--- config.mk ---
export PLATFORM = asap7
export DESIGN_NAME = note_lane_judge_flat
export DESIGN_NICKNAME = d
export VERILOG_FILES = /design/src/rtl/note_pkg.sv /design/src/rtl/note_lane_judge_if.sv /design/src/rtl/lane_shift_judge.sv /design/src/rtl/note_lane_judge.sv /design/src/flat_wrapper.sv
export SDC_FILE = /design/constraint.sdc
export NUM_CORES = 1
export LEC_CHECK = 0
export CORE_MARGIN = 1
export CORE_UTILIZATION = 45
export CORNER = TC
export DETAILED_ROUTE_END_ITERATION = 16
export DONT_BUFFER_PORTS = 1
export GPL_ROUTABILITY_DRIVEN = 0
export GPL_TIMING_DRIVEN = 1
export RECOVER_POWER = 50
export SLEW_MARGIN = 20
export SYNTH_ARGS = -nofsm -noshare
export SYNTH_HDL_FRONTEND = slang
export SYNTH_SLANG_ARGS = --single-unit
--- constraint.sdc ---
# times in ps, capacitances in fF
create_clock -name clk -period 809 [get_ports clk]
set_input_delay 121.35 -clock clk [delete_from_list [all_inputs] [get_ports clk]]
set_output_delay 121.35 -clock clk [all_outputs]
set_load 2 [all_outputs]
--- src/rtl/note_pkg.sv ---
// Shared definitions for the note lane judge: judge codes, FSM encodings, lane width.
// Latency: none (constants and a pure function only).
// Backpressure: none.
package note_pkg;

    localparam int NOTE_LCD_COLS = 16;

    typedef logic [1:0] judge_t;

    localparam judge_t JUDGE_NONE    = 2'd0;
    localparam judge_t JUDGE_PERFECT = 2'd1;
    localparam judge_t JUDGE_GOOD    = 2'd2;
    localparam judge_t JUDGE_MISS    = 2'd3;

    localparam logic [1:0] ST_IDLE  = 2'd0;
    localparam logic [1:0] ST_PLAY  = 2'd1;
    localparam logic [1:0] ST_DRAIN = 2'd2;
    localparam logic [1:0] ST_DONE  = 2'd3;

    // Hit and miss are mutually exclusive within a lane, so the order only documents intent.
    function automatic judge_t judge_code(input logic perfect, input logic good, input logic miss);
        judge_t j;
        j = JUDGE_NONE;
        if (perfect) begin
            j = JUDGE_PERFECT;
        end else if (good) begin
            j = JUDGE_GOOD;
        end else if (miss) begin
            j = JUDGE_MISS;
        end
        return j;
    endfunction

endpackage

--- src/rtl/note_lane_judge_if.sv ---
// Bundle of game-side inputs and display-side outputs of the note lane judge.
// Latency: none (wiring only).
// Backpressure: none; every strobe is a single-cycle pulse with no ready.
interface note_lane_judge_if
    import note_pkg::*;
#(
    parameter int LCD_COLS = NOTE_LCD_COLS
) ();

    logic                i_tick_ms;
    logic                i_start;
    logic                i_note_t1;
    logic                i_note_t2;
    logic                i_btn_t1;
    logic                i_btn_t2;
    logic                i_game_end;
    logic [LCD_COLS-1:0] o_lane1;
    logic [LCD_COLS-1:0] o_lane2;
    judge_t              o_judge_t1;
    judge_t              o_judge_t2;
    logic                o_judge_vld;
    logic [15:0]         o_score;
    logic [7:0]          o_combo;
    logic [7:0]          o_max_combo;
    logic                o_done;

    modport master (
        output i_tick_ms, i_start, i_note_t1, i_note_t2, i_btn_t1, i_btn_t2, i_game_end,
        input  o_lane1, o_lane2, o_judge_t1, o_judge_t2, o_judge_vld,
        input  o_score, o_combo, o_max_combo, o_done
    );

    modport slave (
        input  i_tick_ms, i_start, i_note_t1, i_note_t2, i_btn_t1, i_btn_t2, i_game_end,
        output o_lane1, o_lane2, o_judge_t1, o_judge_t2, o_judge_vld,
        output o_score, o_combo, o_max_combo, o_done
    );

endinterface

--- src/rtl/lane_shift_judge.sv ---
// One track's occupancy bitmap: judge a press, scroll toward column 0, then spawn at the top.
// Latency: bitmap updates one cycle after inputs; hit/miss strobes are combinational.
// Backpressure: none; spawn onto an occupied top column simply merges.
module lane_shift_judge
    import note_pkg::*;
#(
    parameter int LCD_COLS = NOTE_LCD_COLS
) (
    input  logic                clk,
    input  logic                rst,
    input  logic                clr,
    input  logic                btn,
    input  logic                shift,
    input  logic                spawn,
    output logic [LCD_COLS-1:0] lane,
    output logic                hit_perfect,
    output logic                hit_good,
    output logic                miss
);

    logic [LCD_COLS-1:0] lane_q;
    logic [LCD_COLS-1:0] judged;
    logic [LCD_COLS-1:0] shifted;
    logic [LCD_COLS-1:0] lane_nxt;

    // Judge on the registered bitmap, then shift what is left, then add the new note.
    always_comb begin
        hit_perfect = btn && lane_q[0];
        hit_good    = btn && !lane_q[0] && lane_q[1];
        judged      = lane_q;
        if (hit_perfect) begin
            judged[0] = 1'b0;
        end
        if (hit_good) begin
            judged[1] = 1'b0;
        end
        miss     = shift && judged[0];
        shifted  = shift ? (judged >> 1) : judged;
        lane_nxt = shifted;
        if (spawn) begin
            lane_nxt[LCD_COLS-1] = 1'b1;
        end
    end

    // Bitmap register; a new game empties it.
    always_ff @(posedge clk) begin
        if (rst || clr) begin
            lane_q <= '0;
        end else begin
            lane_q <= lane_nxt;
        end
    end

    assign lane = lane_q;

endmodule

--- src/rtl/note_lane_judge.sv ---
// Rhythm-game judge: scrolls two note lanes, judges presses, keeps score and combo.
// Latency: all outputs registered, one cycle after the causing inputs.
// Backpressure: none; pulses arriving outside PLAY/DRAIN are dropped.
module note_lane_judge
    import note_pkg::*;
#(
    parameter int LCD_COLS    = NOTE_LCD_COLS,
    parameter int STEP_MS     = 120,
    parameter int PERFECT_PTS = 2,
    parameter int GOOD_PTS    = 1
) (
    input  logic             clk,
    input  logic             rst,
    note_lane_judge_if.slave bus
);

    localparam int              CNT_W    = (STEP_MS > 1) ? $clog2(STEP_MS) : 1;
    localparam logic [CNT_W-1:0] CNT_LAST = CNT_W'(STEP_MS - 1);

    logic [1:0]          state_q;
    logic [1:0]          state_nxt;
    logic [CNT_W-1:0]    step_cnt_q;
    logic                active;
    logic                start_play;
    logic                shift;
    logic                btn1;
    logic                btn2;
    logic                spawn1;
    logic                spawn2;
    logic [LCD_COLS-1:0] lane1;
    logic [LCD_COLS-1:0] lane2;
    logic                perfect1;
    logic                good1;
    logic                miss1;
    logic                perfect2;
    logic                good2;
    logic                miss2;
    judge_t              judge1_q;
    judge_t              judge2_q;
    logic                judge_vld_q;
    logic [15:0]         score_q;
    logic [7:0]          combo_q;
    logic [7:0]          max_combo_q;
    logic [16:0]         delta;
    logic [16:0]         score_sum;
    logic [15:0]         score_nxt;
    logic [1:0]          hits;
    logic [8:0]          combo_sum;
    logic [7:0]          combo_nxt;
    logic [7:0]          max_nxt;
    logic                any_miss;
    logic                any_event;

    // Notes only move and buttons only count while a game is running.
    assign active     = (state_q == ST_PLAY) || (state_q == ST_DRAIN);
    assign start_play = bus.i_start && ((state_q == ST_IDLE) || (state_q == ST_DONE));
    assign shift      = active && bus.i_tick_ms && (step_cnt_q == CNT_LAST);
    assign btn1       = active && bus.i_btn_t1;
    assign btn2       = active && bus.i_btn_t2;
    assign spawn1     = (state_q == ST_PLAY) && bus.i_note_t1;
    assign spawn2     = (state_q == ST_PLAY) && bus.i_note_t2;

    // Game phase sequencing; DRAIN waits for the last visible note to resolve.
    always_comb begin
        state_nxt = state_q;
        case (state_q)
            ST_IDLE:  if (bus.i_start) state_nxt = ST_PLAY;
            ST_PLAY:  if (bus.i_game_end) state_nxt = ST_DRAIN;
            ST_DRAIN: if ((lane1 == '0) && (lane2 == '0)) state_nxt = ST_DONE;
            ST_DONE:  if (bus.i_start) state_nxt = ST_PLAY;
            default:  state_nxt = ST_IDLE;
        endcase
    end

    // FSM state register.
    always_ff @(posedge clk) begin
        if (rst) begin
            state_q <= ST_IDLE;
        end else begin
            state_q <= state_nxt;
        end
    end

    // Millisecond accumulator that paces the scroll; wraps on the shift cycle.
    always_ff @(posedge clk) begin
        if (rst || start_play) begin
            step_cnt_q <= '0;
        end else if (active && bus.i_tick_ms) begin
            step_cnt_q <= shift ? '0 : step_cnt_q + CNT_W'(1);
        end
    end

    lane_shift_judge #(.LCD_COLS(LCD_COLS)) u_lane1 (
        .clk         (clk),
        .rst         (rst),
        .clr         (start_play),
        .btn         (btn1),
        .shift       (shift),
        .spawn       (spawn1),
        .lane        (lane1),
        .hit_perfect (perfect1),
        .hit_good    (good1),
        .miss        (miss1)
    );

    lane_shift_judge #(.LCD_COLS(LCD_COLS)) u_lane2 (
        .clk         (clk),
        .rst         (rst),
        .clr         (start_play),
        .btn         (btn2),
        .shift       (shift),
        .spawn       (spawn2),
        .lane        (lane2),
        .hit_perfect (perfect2),
        .hit_good    (good2),
        .miss        (miss2)
    );

    // Combine both lanes' strobes into saturating score, combo and best combo.
    always_comb begin
        delta = '0;
        if (perfect1) begin
            delta = 17'(PERFECT_PTS);
        end else if (good1) begin
            delta = 17'(GOOD_PTS);
        end
        if (perfect2) begin
            delta = delta + 17'(PERFECT_PTS);
        end else if (good2) begin
            delta = delta + 17'(GOOD_PTS);
        end
        score_sum = {1'b0, score_q} + delta;
        score_nxt = score_sum[16] ? 16'hFFFF : score_sum[15:0];

        hits      = {1'b0, perfect1 | good1} + {1'b0, perfect2 | good2};
        any_miss  = miss1 | miss2;
        any_event = perfect1 | good1 | miss1 | perfect2 | good2 | miss2;
        combo_sum = {1'b0, combo_q} + {7'b0, hits};
        if (any_miss) begin
            combo_nxt = {6'b0, hits};
        end else begin
            combo_nxt = combo_sum[8] ? 8'hFF : combo_sum[7:0];
        end
        max_nxt = (combo_nxt > max_combo_q) ? combo_nxt : max_combo_q;
    end

    // Score, combo and judge registers; a new game starts them from zero.
    always_ff @(posedge clk) begin
        if (rst || start_play) begin
            score_q     <= '0;
            combo_q     <= '0;
            max_combo_q <= '0;
            judge1_q    <= JUDGE_NONE;
            judge2_q    <= JUDGE_NONE;
            judge_vld_q <= 1'b0;
        end else begin
            score_q     <= score_nxt;
            combo_q     <= combo_nxt;
            max_combo_q <= max_nxt;
            judge_vld_q <= any_event;
            if (perfect1 || good1 || miss1) begin
                judge1_q <= judge_code(perfect1, good1, miss1);
            end
            if (perfect2 || good2 || miss2) begin
                judge2_q <= judge_code(perfect2, good2, miss2);
            end
        end
    end

    assign bus.o_lane1     = lane1;
    assign bus.o_lane2     = lane2;
    assign bus.o_judge_t1  = judge1_q;
    assign bus.o_judge_t2  = judge2_q;
    assign bus.o_judge_vld = judge_vld_q;
    assign bus.o_score     = score_q;
    assign bus.o_combo     = combo_q;
    assign bus.o_max_combo = max_combo_q;
    assign bus.o_done      = (state_q == ST_DONE);

endmodule

--- src/flat_wrapper.sv ---
// flat-port wrapper written by rule: the top's interface ports become plain ports
module note_lane_judge_flat import note_pkg::*;
#(
    parameter int LCD_COLS    = NOTE_LCD_COLS,
    parameter int STEP_MS     = 120,
    parameter int PERFECT_PTS = 2,
    parameter int GOOD_PTS    = 1
)
  (clk, rst, bus_i_tick_ms, bus_i_start, bus_i_note_t1, bus_i_note_t2, bus_i_btn_t1, bus_i_btn_t2, bus_i_game_end, bus_o_lane1, bus_o_lane2, bus_o_judge_t1, bus_o_judge_t2, bus_o_judge_vld, bus_o_score, bus_o_combo, bus_o_max_combo, bus_o_done);
  note_lane_judge_if #(.LCD_COLS(LCD_COLS)) bus_i ();
  input  logic clk;
  input  logic rst;
  input wire logic [$bits(bus_i.i_tick_ms)-1:0] bus_i_tick_ms;
  input wire logic [$bits(bus_i.i_start)-1:0] bus_i_start;
  input wire logic [$bits(bus_i.i_note_t1)-1:0] bus_i_note_t1;
  input wire logic [$bits(bus_i.i_note_t2)-1:0] bus_i_note_t2;
  input wire logic [$bits(bus_i.i_btn_t1)-1:0] bus_i_btn_t1;
  input wire logic [$bits(bus_i.i_btn_t2)-1:0] bus_i_btn_t2;
  input wire logic [$bits(bus_i.i_game_end)-1:0] bus_i_game_end;
  output wire logic [$bits(bus_i.o_lane1)-1:0] bus_o_lane1;
  output wire logic [$bits(bus_i.o_lane2)-1:0] bus_o_lane2;
  output wire logic [$bits(bus_i.o_judge_t1)-1:0] bus_o_judge_t1;
  output wire logic [$bits(bus_i.o_judge_t2)-1:0] bus_o_judge_t2;
  output wire logic [$bits(bus_i.o_judge_vld)-1:0] bus_o_judge_vld;
  output wire logic [$bits(bus_i.o_score)-1:0] bus_o_score;
  output wire logic [$bits(bus_i.o_combo)-1:0] bus_o_combo;
  output wire logic [$bits(bus_i.o_max_combo)-1:0] bus_o_max_combo;
  output wire logic [$bits(bus_i.o_done)-1:0] bus_o_done;
  assign bus_i.i_tick_ms = bus_i_tick_ms;
  assign bus_i.i_start = bus_i_start;
  assign bus_i.i_note_t1 = bus_i_note_t1;
  assign bus_i.i_note_t2 = bus_i_note_t2;
  assign bus_i.i_btn_t1 = bus_i_btn_t1;
  assign bus_i.i_btn_t2 = bus_i_btn_t2;
  assign bus_i.i_game_end = bus_i_game_end;
  assign bus_o_lane1 = bus_i.o_lane1;
  assign bus_o_lane2 = bus_i.o_lane2;
  assign bus_o_judge_t1 = bus_i.o_judge_t1;
  assign bus_o_judge_t2 = bus_i.o_judge_t2;
  assign bus_o_judge_vld = bus_i.o_judge_vld;
  assign bus_o_score = bus_i.o_score;
  assign bus_o_combo = bus_i.o_combo;
  assign bus_o_max_combo = bus_i.o_max_combo;
  assign bus_o_done = bus_i.o_done;
  note_lane_judge #(.LCD_COLS(LCD_COLS), .STEP_MS(STEP_MS), .PERFECT_PTS(PERFECT_PTS), .GOOD_PTS(GOOD_PTS)) u_core (.clk(clk), .rst(rst), .bus(bus_i));
endmodule
==> out/qor.yml, run 1 <==
viasPerCell: 7.59
die_w_um: 13.8
dp_hpwl_um: 923
netlist_top_cells_count: "INVx1 (81), DFFHQNx1 (78), AO21x1 (40)"
grt_pass1_vias: 3927
drtAntennaViolNets: 0
die_h_um: 13.8
fin_setup_tns_ps: 0
avgSynthCellArea_sq_um: 0.122
cts_resized: 0
synth_xor_area_share_pct: 5.24
seq_area_frac_synth_pct: 36.5
yosysMostFrequentCell: "INVx1"
drt-total-wl_mm: 1.26
vias: 4403
diodes: 0
drtPass1Iterations: 4
worstMarginPinSlew_ps: 226
ys_ff_latch: 78
cp.required_ps: 862
synth_top_area_share_pct: 36.5
max_clock_freq_mhz: 1720
port_buffers: 0
finalNonFillerCells: 580
postCtsSetupRepairBufs: 0
row_count: 43
initial_utilization_pct: 45.8
startpoint_type: "flip-flop"
ys_async_sr_fraction_pct: 0
synthAdderAreaFrac_pct: 1.08
maxCapViolCount: 0
fin_nets: 500
core_area_sq_um: 136
synthesis.area_sq_um: 62.3
cts_buffers: 9
cts_max_level: 3
area_growth_pct: 2.57
io_pins: 79
drv_slew: 0
fin_worst_skew_ps: 4.08
period_minus_slack_ps: 581
cts_num_sinks: 78
clk_latency_ps: 65
hp-class: "input pin to flip-flop"
synth_area_leaders: "DFFHQNx1 (36%), OA211x2 (6.5%), INVx1 (5.7%)"
cts_root_buf: "BUFx4"
drtIter0Drc: 147
max_slew_margin_pct: 29.5
critPathKind: "flip-flop to flip-flop"
peakVddDrop_mv: 0.934
reg2reg_slack_ps: 228
ys.flop_type: "DFFHQNx1"
outcome: "finished, final reports clean"
finalCritPeriodShare_pct: 71.9
drcViolationCount: 0
die_area_sq_um: 190
synth_compound_area_share_pct: 23.6
cts_tree: "done"
worst_setup_path_end_kind: "flip-flop"
grt_pass1_wl_mm: 1.97
synth_comb_area_leader: "compound AO/OA/AOI/OAI gates"
hold_buffers: 0
clk_pin_slew_worst_paths_ps: 25
hold_ws_ps: 49.9
setup_violations: 0
gr-total-overflow: 0
yosysTopAreaCell: "DFFHQNx1"
power_density_nw_per_um2: 3010
arrival_ps: 634
mappedNetlistNets: 521
dp.cells: 562
synth_cell_types: 40
hold_viol_final: 0
final_layout_size_suffix_gt1_share_pct: 28.1
synthSimpleGateAreaFrac_pct: 23.3
grt_start_max_net_pins: 55
rsz0062_at_grt: "no"
cts.path.max_buffers: 2
synthCells: 510
p_leak_nw: 64.2
grt_use_total_pct: 8.09
post_drt_wl_per_cell_um: 2.18
post-route-util_pct: 47.0
ys_warn_count: 1
cp_max_fo: 10
-- sequential cells by signal, summed over array words and instances (netlist names) --
signal	count
u_core.bus.o_judge_t1	2
u_core.step_cnt_q	7
u_core.bus.o_max_combo	8
u_core.u_lane2.lane	16
u_core.state_q	2
u_core.u_lane1.lane	16
u_core.bus.o_judge_vld	1
u_core.bus.o_combo	8
u_core.bus.o_score	16
u_core.bus.o_judge_t2	2
-- cells by family after synthesis --
group	count (synthesis)
AND/OR/NAND/NOR	155
XOR/XNOR	20
AO/OA/AOI/OAI	136
adder cells (fa/ha/maj)	4
flip-flops	78
buffers and inverters	117
-- layout make-up --
| cell class | count | area [sq um] |
|---|---|---|
| clock inverters | 3 | 0.219 |
| multi-input cells | 315 | 33.2 |
| well taps | 86 | 2.51 |
| fillers | 736 | 72.1 |
| clock buffers | 13 | 1.30 |
| inverters | 81 | 3.54 |
| repair buffers | 4 | 0.452 |
| flip-flops and latches | 78 | 22.7 |
-- metal layers --
layer  up-vias  track usage [%]  wire length, um
M4          55             4.10              150
M1        1702                -                -
M7           -                0                0
M2        2357             18.8              518
M6           0                0                0
M5           0             3.09               49
M3         289             14.0              542
-- where the power goes --
part | internal [W] | total (W) | switching, W
Sequential | 0.000114 | 0.000115 | 0.000000911
Clock | 0.0000284 | 0.0000684 | 0.0000400
Combinational | 0.00000244 | 0.00000919 | 0.00000671
-- worst max-delay path: stages, from the launching register on --
cell and delay (ps):
DFFHQNx1 81, XOR2x2 55, OA211x2 57, FAx1 52, OR4x1 43, NOR2x1 30, AO21x1 36, NAND3x1 27
AND4x1 40, AO32x1 28, AO221x1 59, AND3x1 38, AO21x2 17
-- cells in the final DEF, fill, tap and decap left out, types with 2 or more instances in the layout --
cell type / netlist / layout
BUFx2: 27 / 3
NAND2x1: 19 / 19
INVx1: 81 / 81
OA31x2: 2 / 2
AO221x1: 2 / 2
FAx1: 2 / 2
AO21x1: 40 / 40
NOR2x1: 15 / 15
AND3x1: 28 / 28
OR2x2: 11 / 11
OR3x1: 23 / 23
OR4x1: 13 / 13
BUFx4f: 0 / 2
AOI21x1: 6 / 6
BUFx4: 0 / 9
INVx3: 0 / 3
OA21x2: 25 / 25
XOR2x2: 2 / 2
MAJx2: 2 / 2
OAI21x1: 8 / 8
OR5x1: 6 / 6
AND5x1: 5 / 5
BUFx6f: 2 / 2
AND4x1: 15 / 15
AND2x2: 15 / 15
DFFHQNx1: 78 / 78
OA211x2: 35 / 35
XNOR2x2: 14 / 14
XNOR2x1: 4 / 4
AO21x2: 9 / 9
AO32x1: 3 / 3
-- metrics by stage --
stage | cell area, sq um | setup WS [ps] | total power, W
after global routing | 63.9 | 213 | 0.000198
after global placement | 62.2 | 246 | 0.000129
after CTS | 63.7 | 235 | 0.000194
after detailed placement | 62.2 | 236 | 0.000129
after floorplan | 62.3 | 257 | 0.000129
final | 63.9 | 228 | 0.000193
-- worst paths after layout --
check                          from                        end  cells past startpoint
max               u_core.state_q[1]  u_core.bus.o_max_combo[6]                     12
min                             rst          u_core.state_q[1]                      1
max reg2reg       u_core.state_q[1]  u_core.bus.o_max_combo[6]                     12
min reg2reg  u_core.bus.o_score[15]     u_core.bus.o_score[15]                      1
Note: power is estimated with default switching activity, not from simulation.
==> run 2: changes to the inputs <==
- clock period: 809 -> 520 ps (I/O delays scaled with it)
==> out/qor.yml, run 2 (synthesis results as in run 1) <==
outcome: "finished, final reports clean"
diodes: 0
hp-class: "input pin to flip-flop"
clk_pin_slew_worst_paths_ps: 25
viasPerCell: 7.56
worstHoldEndpoint: "u_core.state_q[1]"
dr_wl_m3_um: 578
worstRegToRegCells: 10
hold_viol_final: 0
wl_m4_um: 159
cts_buffers: 9
grt_start_max_net_pins: 56
drt-total-wl_mm: 1.33
finalCritPeriodShare_pct: 95.2
grt_use_total_pct: 8.53
worstMarginPinSlew_ps: 167
hold_buffers: 0
rsz0062_at_grt: "no"
final_layout_size_suffix_gt1_share_pct: 30.4
drtAntennaViolNets: 0
cp.required_ps: 572
die_h_um: 13.8
max_clock_freq_mhz: 2020
drtIter0Drc: 95
dp.cells: 578
critPathKind: "flip-flop to flip-flop"
dp_hpwl_um: 972
die_w_um: 13.8
clk_latency_ps: 64
cts_max_level: 3
drv_slew: 0
area_growth_pct: 4.33
rr_endpoint: "u_core.bus.o_max_combo[1]"
vias: 4481
gr-total-overflow: 0
setup_violations: 0
fin_worst_skew_ps: 4.20
min_path_cells: 1
io_pins: 79
layout_common_cells: "INVx1 (81), DFFHQNx1 (78), AO21x1 (40)"
cts_tree: "done"
fin_nets: 514
hold_ws_ps: 5.79
drcViolationCount: 0
drtPass1Iterations: 4
hp-start: "rst"
max_slew_margin_pct: 47.9
worst_setup_path_end_kind: "flip-flop"
maxCapViolCount: 0
power_density_nw_per_um2: 4710
peakVddDrop_mv: 1.35
period_minus_slack_ps: 495
die_area_sq_um: 190
cts_num_sinks: 78
core_area_sq_um: 136
rr_startpoint: "u_core.state_q[1]"
p_leak_nw: 66.1
cts.path.max_buffers: 2
startpoint_type: "flip-flop"
finalNonFillerCells: 593
cp_max_fo: 11
cts_root_buf: "BUFx4"
grt_pass1_vias: 4097
initial_utilization_pct: 45.8
arrival_ps: 547
fin_setup_tns_ps: 0
post_drt_wl_per_cell_um: 2.24
reg2reg_slack_ps: 25
wl_m2_um: 534
port_buffers: 0
layout_commonest_cell: "INVx1"
row_count: 43
grt_pass1_wl_mm: 2.06
-- run 2: changes by cell type in the layout (fill, tap and decap cells not counted), sizes merged --
cell | previous run | this run
INV | 84 | 83
BUF | 17 | 31
-- run 2: repair_timing --
action	4_1_cts	5_1_grt
endpoints found under the setup margin	0	8
resized for setup	0	2
setup buffers	0	0
-- run 2: how the worst max path moves through the flow --
stage / end / slack [ps] / startpoint
after CTS: u_core.bus.o_max_combo[1] / 12 / u_core.state_q[1]
after global placement: u_core.bus.o_max_combo[0] / 24 / u_core.state_q[1]
final: u_core.bus.o_max_combo[1] / 25 / u_core.state_q[1]
after detailed placement: u_core.bus.o_max_combo[1] / 14 / u_core.state_q[1]
after floorplan: u_core.bus.o_max_combo[7] / 0.3 / u_core.state_q[1]
after global routing: u_core.bus.o_max_combo[1] / 11 / u_core.state_q[1]
-- run 2: cell type report --
| class | count | area (sq um) |
|---|---|---|
| clock buffers | 13 | 1.39 |
| clock inverters | 2 | 0.190 |
| repair buffers | 18 | 1.46 |
| fillers | 742 | 71.0 |
| flip-flops and latches | 78 | 22.7 |
| inverters | 81 | 3.54 |
| well taps | 86 | 2.51 |
| multi-input cells | 315 | 33.2 |
-- run 2: metal layers --
layer,up-vias,share of wire (%),GRT usage [%]
M1,1728,-,-
M2,2426,40,19.2
M3,273,44,15.0
M4,54,12,4.85
M5,0,4.2,3.22
M6,0,0,0
M7,-,0,0
-- run 2: per-stage QoR --
step | instance area (sq um) | total power (W) | worst slack, ps | util (%)
after CTS | 65.1 | 0.000308 | 11.6 | 47.9
after floorplan | 62.4 | 0.000201 | 0.302 | -
after global placement | 63.6 | 0.000203 | 24.0 | 46.7
final | 65.0 | 0.000306 | 24.9 | 47.8
after global routing | 65.0 | 0.000315 | 10.5 | 47.8
after detailed placement | 63.6 | 0.000203 | 14.4 | 46.7
-- run 2: worst max-delay path, cell delays in order (launching register included) --
cell and delay, ps:
DFFHQNx1 59, BUFx2 35, XNOR2x1 32, OR5x1 63
OR5x1 83, AND2x2 42, XNOR2x1 20, OA211x2 39
AO221x2 52, NAND2x2 30, AO21x2 25
-- run 2: power breakdown --
part	internal [W]	switching, W	leakage (nW)
Combinational	0.00000506	0.0000117	47.2
Sequential	0.000178	0.000000813	17.1
Clock	0.0000486	0.0000625	1.88
Total	0.000231	0.0000750	66.1
